$ cat src/rtl/crc_check.sv
// -----------------------------------------------------------------------------
// crc_check
//
// Purpose:
//   Downstream companion of crc_gen. It compares each frame's computed CRC
//   (crc_gen crc_out / crc_out_vld) against the expected CRC delivered by the
//   framer side-channel, one expected value per frame. Expected CRCs arrive
//   ahead of the computed ones (crc_gen pipeline latency is PIPE_LVL+1 cycles),
//   so they are buffered in an in-order FIFO. Each judged frame produces a
//   registered pass/fail verdict and bumps one of two saturating counters.
//
// Parameters:
//   CRC_WIDTH   width of CRC values (must match crc_gen CRC_WIDTH)
//   FIFO_DEPTH  expected-CRC FIFO entries; power of 2, >= 2, >= PIPE_LVL+2
//   CNT_WIDTH   width of the good/bad frame counters
//
// Ports:
//   clk         clock
//   rst         asynchronous, active-high reset
//   exp_crc     expected CRC of the next frame, in frame order
//   exp_vld     exp_crc valid; accepted when exp_vld & exp_rdy
//   exp_rdy     FIFO can accept an entry (registered, = !full)
//   crc_in      computed CRC from crc_gen
//   crc_in_vld  one-cycle strobe per frame from crc_gen
//   clr_cnt     synchronous clear of good_cnt/bad_cnt
//   res_vld     one-cycle verdict strobe
//   res_pass    verdict: 1 = computed CRC equals expected CRC
//   res_crc     computed CRC of the judged frame
//   res_exp     expected CRC of the judged frame
//   good_cnt    passed frames, saturating
//   bad_cnt     failed frames, saturating
//   err_ovf     sticky: exp_vld while FIFO full (entry dropped)
//   err_udf     sticky: crc_in_vld with no expected CRC available
//
// Optional feature (macro CRC_CHECK_FIRST_FAIL_EN):
//   Adds ff_vld / ff_crc / ff_exp / ff_idx, a capture of the first failing
//   verdict (computed CRC, expected CRC, frame index = good_cnt+bad_cnt before
//   the update). Rearmed by rst or clr_cnt. Without the macro these ports and
//   registers do not exist and all other behaviour is identical.
// -----------------------------------------------------------------------------
module crc_check #(
  parameter int CRC_WIDTH  = 16,
  parameter int FIFO_DEPTH = 4,
  parameter int CNT_WIDTH  = 32
) (
  input  logic                 clk,
  input  logic                 rst,
  input  logic [CRC_WIDTH-1:0] exp_crc,
  input  logic                 exp_vld,
  output logic                 exp_rdy,
  input  logic [CRC_WIDTH-1:0] crc_in,
  input  logic                 crc_in_vld,
  input  logic                 clr_cnt,
  output logic                 res_vld,
  output logic                 res_pass,
  output logic [CRC_WIDTH-1:0] res_crc,
  output logic [CRC_WIDTH-1:0] res_exp,
  output logic [CNT_WIDTH-1:0] good_cnt,
  output logic [CNT_WIDTH-1:0] bad_cnt,
  output logic                 err_ovf,
  output logic                 err_udf
`ifdef CRC_CHECK_FIRST_FAIL_EN
  ,
  output logic                 ff_vld,
  output logic [CRC_WIDTH-1:0] ff_crc,
  output logic [CRC_WIDTH-1:0] ff_exp,
  output logic [CNT_WIDTH-1:0] ff_idx
`endif
);

  // Pointers carry one extra wrap bit so full and empty can be told apart
  // when the index bits match.
  localparam int AW = $clog2(FIFO_DEPTH);

  localparam logic [AW:0]          PTR_ONE = {{AW{1'b0}}, 1'b1};
  localparam logic [CNT_WIDTH-1:0] CNT_ONE = {{(CNT_WIDTH-1){1'b0}}, 1'b1};
  localparam logic [CNT_WIDTH-1:0] CNT_MAX = '1;

  logic [CRC_WIDTH-1:0] mem [FIFO_DEPTH];
  logic [AW:0]          wr_ptr;
  logic [AW:0]          rd_ptr;
  logic [AW:0]          wr_ptr_nxt;
  logic [AW:0]          rd_ptr_nxt;

  logic                 empty;
  logic                 full;
  logic                 full_nxt;
  logic                 push;
  logic                 pop;
  logic                 bypass;
  logic                 verdict;
  logic                 ovf;
  logic                 udf;
  logic                 pass;
  logic [CRC_WIDTH-1:0] exp_sel;

  // ---------------------------------------------------------------------------
  // Handshake decode
  // ---------------------------------------------------------------------------
  always_comb begin
    empty   = (wr_ptr == rd_ptr);
    full    = (wr_ptr[AW] != rd_ptr[AW]) && (wr_ptr[AW-1:0] == rd_ptr[AW-1:0]);

    // An expected CRC arriving together with the computed one on an empty
    // FIFO is judged directly instead of round-tripping through the FIFO.
    bypass  = crc_in_vld & empty & exp_vld;
    pop     = crc_in_vld & ~empty;
    // exp_rdy is only low when full (or for the first cycle out of reset), so
    // a pop in a full cycle still refuses the push; the slot opens next cycle.
    push    = exp_vld & exp_rdy & ~bypass;
    ovf     = exp_vld & full;
    udf     = crc_in_vld & empty & ~exp_vld;
    verdict = pop | bypass;

    exp_sel = bypass ? exp_crc : mem[rd_ptr[AW-1:0]];
    pass    = (crc_in == exp_sel);

    wr_ptr_nxt = push ? wr_ptr + PTR_ONE : wr_ptr;
    rd_ptr_nxt = pop  ? rd_ptr + PTR_ONE : rd_ptr;
    full_nxt   = (wr_ptr_nxt[AW] != rd_ptr_nxt[AW]) &&
                 (wr_ptr_nxt[AW-1:0] == rd_ptr_nxt[AW-1:0]);
  end

  // ---------------------------------------------------------------------------
  // FIFO storage
  // ---------------------------------------------------------------------------
  // NOTE: the storage array has no reset; only the pointers do. Stale entries
  // are unreachable once the pointers are equal, and leaving the array out of
  // the reset lets it map onto plain registers/RAM without a reset fan-out.
  always_ff @(posedge clk) begin
    if (push) begin
      mem[wr_ptr[AW-1:0]] <= exp_crc;
    end
  end

  // NOTE: all sequential state uses non-blocking assignments so every register
  // samples the pre-edge value of every other register.
  always_ff @(posedge clk or posedge rst) begin
    if (rst) begin
      wr_ptr  <= '0;
      rd_ptr  <= '0;
      exp_rdy <= 1'b0;
    end else begin
      wr_ptr  <= wr_ptr_nxt;
      rd_ptr  <= rd_ptr_nxt;
      // Registered from next-state occupancy, so it never depends on the
      // current-cycle inputs; stays low for the first cycle after release.
      exp_rdy <= ~full_nxt;
    end
  end

  // ---------------------------------------------------------------------------
  // Verdict register: result fields hold until the next verdict
  // ---------------------------------------------------------------------------
  always_ff @(posedge clk or posedge rst) begin
    if (rst) begin
      res_vld  <= 1'b0;
      res_pass <= 1'b0;
      res_crc  <= '0;
      res_exp  <= '0;
    end else begin
      res_vld <= verdict;
      if (verdict) begin
        res_pass <= pass;
        res_crc  <= crc_in;
        res_exp  <= exp_sel;
      end
    end
  end

  // ---------------------------------------------------------------------------
  // Saturating frame counters; clr_cnt beats a same-cycle increment
  // ---------------------------------------------------------------------------
  always_ff @(posedge clk or posedge rst) begin
    if (rst) begin
      good_cnt <= '0;
      bad_cnt  <= '0;
    end else if (clr_cnt) begin
      good_cnt <= '0;
      bad_cnt  <= '0;
    end else if (verdict) begin
      if (pass && (good_cnt != CNT_MAX)) begin
        good_cnt <= good_cnt + CNT_ONE;
      end
      if (!pass && (bad_cnt != CNT_MAX)) begin
        bad_cnt <= bad_cnt + CNT_ONE;
      end
    end
  end

  // ---------------------------------------------------------------------------
  // Sticky error flags, cleared only by rst
  // ---------------------------------------------------------------------------
  always_ff @(posedge clk or posedge rst) begin
    if (rst) begin
      err_ovf <= 1'b0;
      err_udf <= 1'b0;
    end else begin
      if (ovf) begin
        err_ovf <= 1'b1;
      end
      if (udf) begin
        err_udf <= 1'b1;
      end
    end
  end

`ifdef CRC_CHECK_FIRST_FAIL_EN
  // ---------------------------------------------------------------------------
  // First-failure capture. The frame index is the count of frames judged
  // since the last clear, taken before this frame is counted (it wraps, it
  // does not saturate).
  // ---------------------------------------------------------------------------
  always_ff @(posedge clk or posedge rst) begin
    if (rst) begin
      ff_vld <= 1'b0;
      ff_crc <= '0;
      ff_exp <= '0;
      ff_idx <= '0;
    end else if (clr_cnt) begin
      ff_vld <= 1'b0;
      ff_crc <= '0;
      ff_exp <= '0;
      ff_idx <= '0;
    end else if (verdict && !pass && !ff_vld) begin
      ff_vld <= 1'b1;
      ff_crc <= crc_in;
      ff_exp <= exp_sel;
      ff_idx <= good_cnt + bad_cnt;
    end
  end
`endif

endmodule

$ cat config.mk
export PLATFORM = asap7
export DESIGN_NAME = crc_check
export DESIGN_NICKNAME = d
export VERILOG_FILES = /design/src/rtl/crc_check.sv
export SDC_FILE = /design/constraint.sdc
export NUM_CORES = 1
export LEC_CHECK = 0
export BUFFER_PORTS_ARGS = -buffer_cell BUFx3_ASAP7_75t_R
export CORE_ASPECT_RATIO = 1.2
export CORE_MARGIN = 1
export CORE_UTILIZATION = 40
export CORNER = BC
export CTS_CLUSTER_DIAMETER = 8
export CTS_CLUSTER_SIZE = 10
export DETAILED_ROUTE_END_ITERATION = 10
export SLEW_MARGIN = 20
export SYNTH_ARGS = -nofsm -noshare
export SYNTH_HDL_FRONTEND = slang
export SYNTH_SLANG_ARGS = --single-unit
export TNS_END_PERCENT = 5
$ cat constraint.sdc
# times in ps, capacitances in fF
create_clock -name clk -period 400 [get_ports clk]
set_input_delay 20 -clock clk [delete_from_list [all_inputs] [get_ports clk]]
set_output_delay 20 -clock clk [all_outputs]
set_load 0.5 [all_outputs]
==> metrics.yaml, run 1 <==
die_area_um2: 416
drive_gt1_share_pct: 35.0
holdWs_ps: -0.893
ys.flop_type: "DFFASRHQNx1"
io_pins: 138
synth.distinct_cells: 36
fin_crit_sh_pct: 99.4
chipWidth_um: 18.8
max-vdd-ir-drop_uv: 5870
grt_pass1_wl_um: 4790
drc: 0
power.total_mw: 3.38
p_per_area_nw_per_um2: 19900
antenna_cells: 0
slew_headroom_pct: 34.1
clk_pin_slew_worst_paths_ps: 13
synthToLayoutAreaGrowth_pct: 25.1
violations: "hold timing"
slowest_stage: "DFFASRHQNx1"
slowest_delay_ps: 52
clock-root-buffer: "BUFx4"
synth_common_cells: "INVx1, AO21x1, NOR2x1"
route.detailed.wl_per_inst_um: 2.06
critical_path_class: "reg -> reg"
critPathCaptureType: "flip-flop"
drt_wl_total_um: 3100
syn_inst: 997
io_buffers: 137
drv_cap: 0
seqCellArea_um2: 59.2
cp.required_ps: 449
clock_sinks: 171
cts_buffers: 17
yosysWarnings: 1
crit_buf_inv: 3
hold_viol_final: 1
htreeDepth: 4
viasPerCell: 6.77
clk_latency_ps: 66
setup_tns_ps: 0
yosysMostFrequentCell: "INVx1"
hp-class: "in -> async"
synth.area.top_cells: "DFFASRHQNx1, DFFHQNx1, AO21x1, NOR2x1, INVx1"
r2r_slack_ps: 2
critical_path.top_delay_family: "simple AND/OR/NAND/NOR gates"
fin_cells: 1502
synthArstFlopShare_pct: 62.6
core_um2: 334
pre_cts_ws_ps: 15.2
outcome: "finished, violations left"
start_util_pct: 40.4
startpoint_type: "flip-flop"
max_slew.worst_pin.slew_ps: 211
post-route-min-period_ps: 398
rsz0062_at_grt: "false"
gp_congestion: 0.565
wl_m4_um: 291
yosys.area.top_type: "DFFASRHQNx1"
cts_setup_buffers: 0
grt_pass1_vias: 9262
die_y_um: 22.1
multi_input_area_um2: 65.0
cp.arrival_ps: 447
slew_viol_final: 0
grt_remaining_overflow: 0
worst_slack_ps: 2.41
vias: 10200
path_max_fanout: 66
cts_tree: "done"
setup-violations-final: 0
postSynthAreaPerCell_um2: 0.136
gr-usage-all-layers_pct: 9.17
crit_top_cell: "BUFx6f"
skew_ps: 4.97
grt_max_degree: 89
clock.fmax_mhz: 2520
syn_area_um2: 135
drt-pass1-iter-count: 4
m3_length_um: 1550
synth_top_area_share_pct: 30.0
num_rows: 74
wl_m2_um: 1180
fillers: 1816
dpl.hpwl_um: 2130
power_leakage_nw: 91.8
antenna_left: 0
clockBufferDepth: 2
yosys_register_bits: 171
crit_chain: "BUFx6f > NAND2x1 > OA211x2 > OA31x2 > XNOR2x2 > AND4x1 > AND4x1 > BUFx6f > NAND3x2 > BUFx6f > OA21x2 > NOR3x1"
post-place-cells: 1351
yosysSeqAreaShare_pct: 43.8
final_nets: 1378
drt-initial-drc-count: 320
-- cells in the final DEF (no fill, tap or decap), types with 20 or more instances in the layout --
cell	n
BUFx3	153
INVx1	146
AO21x1	130
BUFx2	120
NOR2x1	110
DFFASRHQNx1	107
TIEHIx1	107
DFFHQNx1	64
OA211x2	48
OR3x1	42
NAND2x1	37
OR5x1	28
XNOR2x2	27
AND3x1	27
OR4x1	22
OA21x2	20
-- per-stage QoR --
step	utilization [%]	hold slack (ps)	instance area [µm²]
2_1_floorplan	-	22.9	140
3_3_place_gp	46.1	32.6	154
3_5_place_dp	46.1	32.5	154
4_1_cts	50.6	0.992	169
5_1_grt	50.6	1.13	169
6_report	50.6	-0.893	169
-- where the power goes --
group	switching (mW)	leakage [nW]	internal, mW
Combinational	0.756	64.6	0.905
Sequential	0.151	21.4	0.897
Clock	0.271	5.84	0.395
-- flip-flops by register name, indices dropped and copies added, names as in the netlist --
signal / cells
good_cnt: 32
err_ovf: 1
res_crc: 16
bad_cnt: 32
rd_ptr: 3
wr_ptr: 3
exp_rdy: 1
mem: 64
res_vld: 1
res_pass: 1
res_exp: 16
err_udf: 1
-- logic make-up after synthesis --
family / count (synthesis) / synth area share, %
and+or+nand+nor: 328 / 23.1
AOI/OAI and AO/OA: 258 / 21.2
buffers and inverters: 208 / 8.18
DFF: 171 / 43.8
xor gates and xnor gates: 31 / 3.68
other: 1 / 0.0323
-- worst paths after layout --
kind / startpoint / to / cells past startpoint
max: rd_ptr[1] / good_cnt[10] / 12
min: rst / bad_cnt[21] / 5
max reg2reg: rd_ptr[1] / good_cnt[10] / 12
min reg2reg: bad_cnt[31] / bad_cnt[31] / 1
max in group asynchronous: rst / good_cnt[25] / 5
min in group clk: clr_cnt / bad_cnt[31] / 3
-- worst min-delay path: stages --
cell	delay (ps)
BUFx2	10
BUFx3	11
BUFx2	13
INVx2	6
BUFx6f	21
-- metal layers --
layer	share of wire [%]	up-vias	GRT usage, %
M1	-	3953	-
M7	0	-	0
M2	38	5543	20.9
M6	0	0	0
M4	9.4	90	2.76
M5	2.4	2	2.14
M3	50	577	19.0
-- final cells by class --
| class | count | area share, % |
|---|---|---|
| tie | 107 | 2.77 |
| tap | 148 | 2.55 |
| clock buffer | 23 | 3.14 |
| clock inverter | 9 | 0.629 |
| timing repair buffer | 280 | 13.7 |
| sequential | 171 | 35.0 |
| multi-input combinational | 617 | 38.4 |
| inverter | 147 | 3.81 |
-- timing repair --
item / 4_1_cts / 5_1_grt
endpoints found under the setup margin: 0 / 5
hold buffers: 119 / 0
resized for setup: 0 / 1
endpoints found under the hold margin: 136 / 0
Note: power is estimated with default switching activity, not from simulation.
==> run 2, diff against run 1 <==
--- a/config.mk
+++ b/config.mk
@@ -13,6 +13,7 @@
 export CTS_CLUSTER_DIAMETER = 8
 export CTS_CLUSTER_SIZE = 10
 export DETAILED_ROUTE_END_ITERATION = 10
+export RECOVER_POWER = 25
 export SLEW_MARGIN = 20
 export SYNTH_ARGS = -nofsm -noshare
 export SYNTH_HDL_FRONTEND = slang
==> metrics.yaml, run 2 (synthesis gave the netlist of run 1 again) <==
rsz0062_at_grt: "false"
start_util_pct: 40.4
hold_depth: 3
clock.fmax_mhz: 2520
crit_top_cell: "BUFx6f"
io_buffers: 137
grt_pass1_wl_um: 4790
switchingPower_mw: 1.18
gr-usage-all-layers_pct: 9.17
swShare_pct: 34.9
setup_tns_ps: 0
num_rows: 74
cp.required_ps: 449
die_area_um2: 416
r2r_end: "good_cnt[10]"
dpl.hpwl_um: 2130
post-route-min-period_ps: 398
htreeDepth: 4
power_leakage_nw: 91.7
drv_cap: 0
timing.rr.start: "rd_ptr[1]"
startpoint_type: "flip-flop"
hold_viol_final: 0
final_common_cell: "BUFx3"
max-vdd-ir-drop_uv: 5870
route.detailed.wl_per_inst_um: 2.06
cts_buffers: 17
chipWidth_um: 18.8
gp_congestion: 0.565
p_per_area_nw_per_um2: 20000
fillers: 1816
grt_max_degree: 89
critPathCaptureType: "flip-flop"
critical_path_class: "reg -> reg"
crit_buf_inv: 3
cp.arrival_ps: 447
slowest_stage: "DFFASRHQNx1"
cts_tree: "done"
setup-violations-final: 0
drc: 0
whs_endpoint: "bad_cnt[31]"
holdCritStartpoint: "clr_cnt"
viasPerCell: 6.77
drive_gt1_share_pct: 34.9
power_frac_seq_pct: 31.1
wl_m4_um: 293
power.total_mw: 3.38
reg2regPathDepth: 12
m3_length_um: 1550
drt-pass1-iter-count: 4
crit_chain: "BUFx6f > NAND2x1 > OA211x2 > OA31x2 > XNOR2x2 > AND4x1 > AND4x1 > BUFx6f > NAND3x2 > BUFx6f > OA21x2 > NOR3x1"
vias: 10200
grt_pass1_vias: 9262
synthToLayoutAreaGrowth_pct: 25.0
clock_sinks: 171
core_um2: 334
clk_pin_slew_worst_paths_ps: 14
drt_wl_total_um: 3100
die_y_um: 22.1
p_comb_share_pct: 49.2
largest_register_ffs: 64
final_nets: 1378
skew_ps: 4.97
slew_viol_final: 64
violations: "slew limit"
p_int_mw: 2.20
pwr-share-clk_pct: 19.8
layout_common_cells: "BUFx3, INVx1, AO21x1"
wl_m2_um: 1180
critical_path.top_delay_family: "simple AND/OR/NAND/NOR gates"
clk_latency_ps: 66
io_pins: 138
r2r_slack_ps: 2
antenna_cells: 0
drt-initial-drc-count: 320
grt_remaining_overflow: 0
fin_crit_sh_pct: 99.4
path_max_fanout: 66
hp-class: "in -> reg"
max_slew.worst_pin.slew_ps: 347
slowest_delay_ps: 52
antenna_left: 0
clock-root-buffer: "BUFx4"
slew_headroom_pct: -8.51
outcome: "finished, violations left"
clockBufferDepth: 2
## run 2: layer usage
layer	vias to the layer above	global-route usage, %
M1	3953	-
M2	5540	20.9
M7	-	0
M3	580	19.0
M6	0	0
M5	2	2.14
M4	90	2.76
## run 2: stage by stage
stage	area, µm²	hold slack, ps	worst slack, ps	util [%]	cells
final	169	1.31	2.41	50.6	1502
after global placement	154	32.6	18.8	46.1	1351
after CTS	169	0.992	11.9	50.6	1502
after floorplan	140	22.9	45.2	-	1103
after detailed placement	154	32.5	15.2	46.1	1351
after global routing	169	1.58	2.14	50.6	1502
## run 2: worst reg2reg max path: stages (launching register included)
cell	delay [ps]
DFFASRHQNx1	52
BUFx6f	27
NAND2x1	64
OA211x2	25
OA31x2	22
XNOR2x2	21
AND4x1	22
AND4x1	40
BUFx6f	24
NAND3x2	22
BUFx6f	33
OA21x2	20
NOR3x1	10
## run 2: power groups by stage
stage | Clock (mW) | Combinational, mW | Sequential (mW)
2_1_floorplan | 0 | 1.32 | 1.05
3_3_place_gp | 0 | 1.55 | 1.06
3_5_place_dp | 0 | 1.56 | 1.06
4_1_cts | 0.675 | 1.66 | 1.05
5_1_grt | 0.693 | 1.73 | 1.06
6_report | 0.667 | 1.66 | 1.05
## run 2: cell type report
| type | count | area, µm² | share of cell area, % |
|---|---|---|---|
| Timing Repair Buffer | 280 | 23.1 | 13.7 |
| Multi-Input combinational cell | 617 | 65.0 | 38.4 |
| Tap cell | 148 | 4.32 | 2.55 |
| Clock inverter | 9 | 1.06 | 0.629 |
| Inverter | 147 | 6.43 | 3.80 |
| Tie cell | 107 | 4.68 | 2.77 |
| Sequential cell | 171 | 59.2 | 35.0 |
| Clock buffer | 23 | 5.31 | 3.14 |
## run 2: worst max-delay path by stage
stage | start | depth (start not counted) | slack [ps] | end
after CTS | rd_ptr[0] | 10 | 12 | bad_cnt[21]
after detailed placement | rd_ptr[0] | 10 | 15 | bad_cnt[21]
final | rd_ptr[1] | 12 | 2 | good_cnt[10]
after global routing | rd_ptr[2] | 11 | 2 | good_cnt[18]
after floorplan | good_cnt[3] | 9 | 45 | good_cnt[13]
after global placement | rd_ptr[0] | 10 | 19 | bad_cnt[21]
## run 2: what timing repair did
action,CTS,global route
gates resized for setup,0,1
endpoints found under the setup margin,0,5
hold buffers,119,0
setup buffers,0,0
hold endpoints to repair,136,0
==> run 3, diff against run 2 <==
--- a/config.mk
+++ b/config.mk
@@ -8,7 +8,7 @@
 export BUFFER_PORTS_ARGS = -buffer_cell BUFx3_ASAP7_75t_R
 export CORE_ASPECT_RATIO = 1.2
 export CORE_MARGIN = 1
-export CORE_UTILIZATION = 40
+export CORE_UTILIZATION = 30
 export CORNER = BC
 export CTS_CLUSTER_DIAMETER = 8
 export CTS_CLUSTER_SIZE = 10
==> metrics.yaml, run 3 (synthesis gave the netlist of run 1 again) <==
outcome: "finished, violations left"
violations: "hold timing"
max_slew.worst_pin.slew_ps: 243
clock_sinks: 171
fillers: 2164
drt_wl_total_um: 3260
critical_path.top_delay_family: "simple AND/OR/NAND/NOR gates"
htreeDepth: 4
cts_tree: "done"
viasPerCell: 6.58
route.detailed.wl_per_inst_um: 2.13
final_util_pct: 38.7
antenna_cells: 0
startpoint_type: "flip-flop"
clk_pin_slew_worst_paths_ps: 12
die_y_um: 25.3
wl_m2_um: 1300
crit_chain: "BUFx6f > OA211x2 > OA31x2 > XNOR2x2 > AND4x1 > AND4x2 > AO21x1 > BUFx3 > OR5x1 > AND3x1"
rsz0062_at_grt: "false"
num_rows: 85
design_area_um2: 172
dpl.hpwl_um: 2340
seqCellArea_um2: 59.2
skew_ps: 18.6
worst_slack_ps: 8.23
pre_cts_ws_ps: 1.32
wl_m4_um: 267
slowest_stage: "DFFASRHQNx1"
dpl_cell_area_um2: 155
cp.depth: 10
fin_crit_sh_pct: 97.9
grt_pass1_wl_um: 5050
grt_pass1_vias: 9313
drv_cap: 0
m3_length_um: 1620
slew_headroom_pct: 24.0
multi_input_area_um2: 65.0
drc: 0
layout_common_cells: "BUFx3, INVx1, AO21x1"
crit_buf_inv: 2
clock-root-buffer: "BUFx8"
reg2regPathDepth: 10
power.total_mw: 3.51
final_nets: 1384
cp.required_ps: 440
grt_max_degree: 67
power_leakage_nw: 93.5
drt-pass1-iter-count: 4
critical_path_class: "reg -> reg"
post-route-min-period_ps: 392
io_pins: 138
largest_register_ffs: 64
cp.arrival_ps: 432
chipWidth_um: 21.4
hold_depth: 3
slowest_delay_ps: 51
cts_buffers: 17
clk_latency_ps: 71
slew_viol_final: 0
synthToLayoutAreaGrowth_pct: 26.9
clock.fmax_mhz: 2550
path_max_fanout: 66
vias: 10100
die_area_um2: 540
critPathCaptureType: "flip-flop"
gp_congestion: 0.556
start_util_pct: 30.5
hold_viol_final: 3
setup-violations-final: 0
core_um2: 444
post-place-cells: 1379
p_per_area_nw_per_um2: 20500
setup_tns_ps: 0
holdWs_ps: -4.45
io_buffers: 137
clockBufferDepth: 2
max-vdd-ir-drop_uv: 6440
drt-initial-drc-count: 206
gr-usage-all-layers_pct: 7.38
fin_cells: 1530
antenna_left: 0
final_common_cell: "BUFx3"
grt_remaining_overflow: 0
hp-class: "in -> reg"
drive_gt1_share_pct: 35.3
[run 3: repair_timing]
| item | in CTS | in global routing |
|---|---|---|
| hold endpoints to repair | 140 | 0 |
| setup endpoints to repair | 1 | 3 |
| gates cloned | 0 | 0 |
| hold buffers | 116 | 0 |
| setup buffers | 3 | 0 |
| resized for setup | 1 | 1 |
[run 3: worst register-to-register path: cells and delay by family (launching register included)]
| family | cells | stage delay, ps |
|---|---|---|
| AOI/OAI and AO/OA | 3 | 127 |
| xor gates and xnor gates | 1 | 21 |
| buffers and inverters | 2 | 57 |
| DFF | 1 | 51 |
| and+or+nand+nor | 4 | 115 |
[run 3: power breakdown]
| group | switching [mW] | leakage (nW) | total, mW | internal (mW) |
|---|---|---|---|---|
| Combinational | 0.758 | 64.8 | 1.67 | 0.911 |
| Clock | 0.300 | 7.31 | 0.794 | 0.494 |
| Sequential | 0.152 | 21.4 | 1.05 | 0.899 |
| Total | 1.21 | 93.5 | 3.51 | 2.30 |
[run 3: area by class of cell]
class                           instances  area share [%]
Clock inverter                          8           0.722
Timing Repair Buffer                  286            13.7
Sequential cell                       171            34.5
Inverter                              147            3.75
Multi-Input combinational cell        617            37.8
Tap cell                              170            2.89
Clock buffer                           24            3.90
Tie cell                              107            2.73
[run 3: layer usage]
metal / track usage, % / share of wire (%)
M2: 16.8 / 40
M3: 15.0 / 50
M4: 2.48 / 8.2
M5: 1.75 / 2.2
M6: 0 / 0
M7: 0 / 0
[run 3: worst paths after layout]
path	slack, ps	end	startpoint
worst max-delay path	8	bad_cnt[21]	rd_ptr[1]
min in group asynchronous	40	res_crc[12]	rst
max in group asynchronous	218	res_crc[2]	rst
worst min-delay path	-4	bad_cnt[1]	clr_cnt
worst min register to register	44	bad_cnt[31]	bad_cnt[31]
worst max register to register	8	bad_cnt[21]	rd_ptr[1]
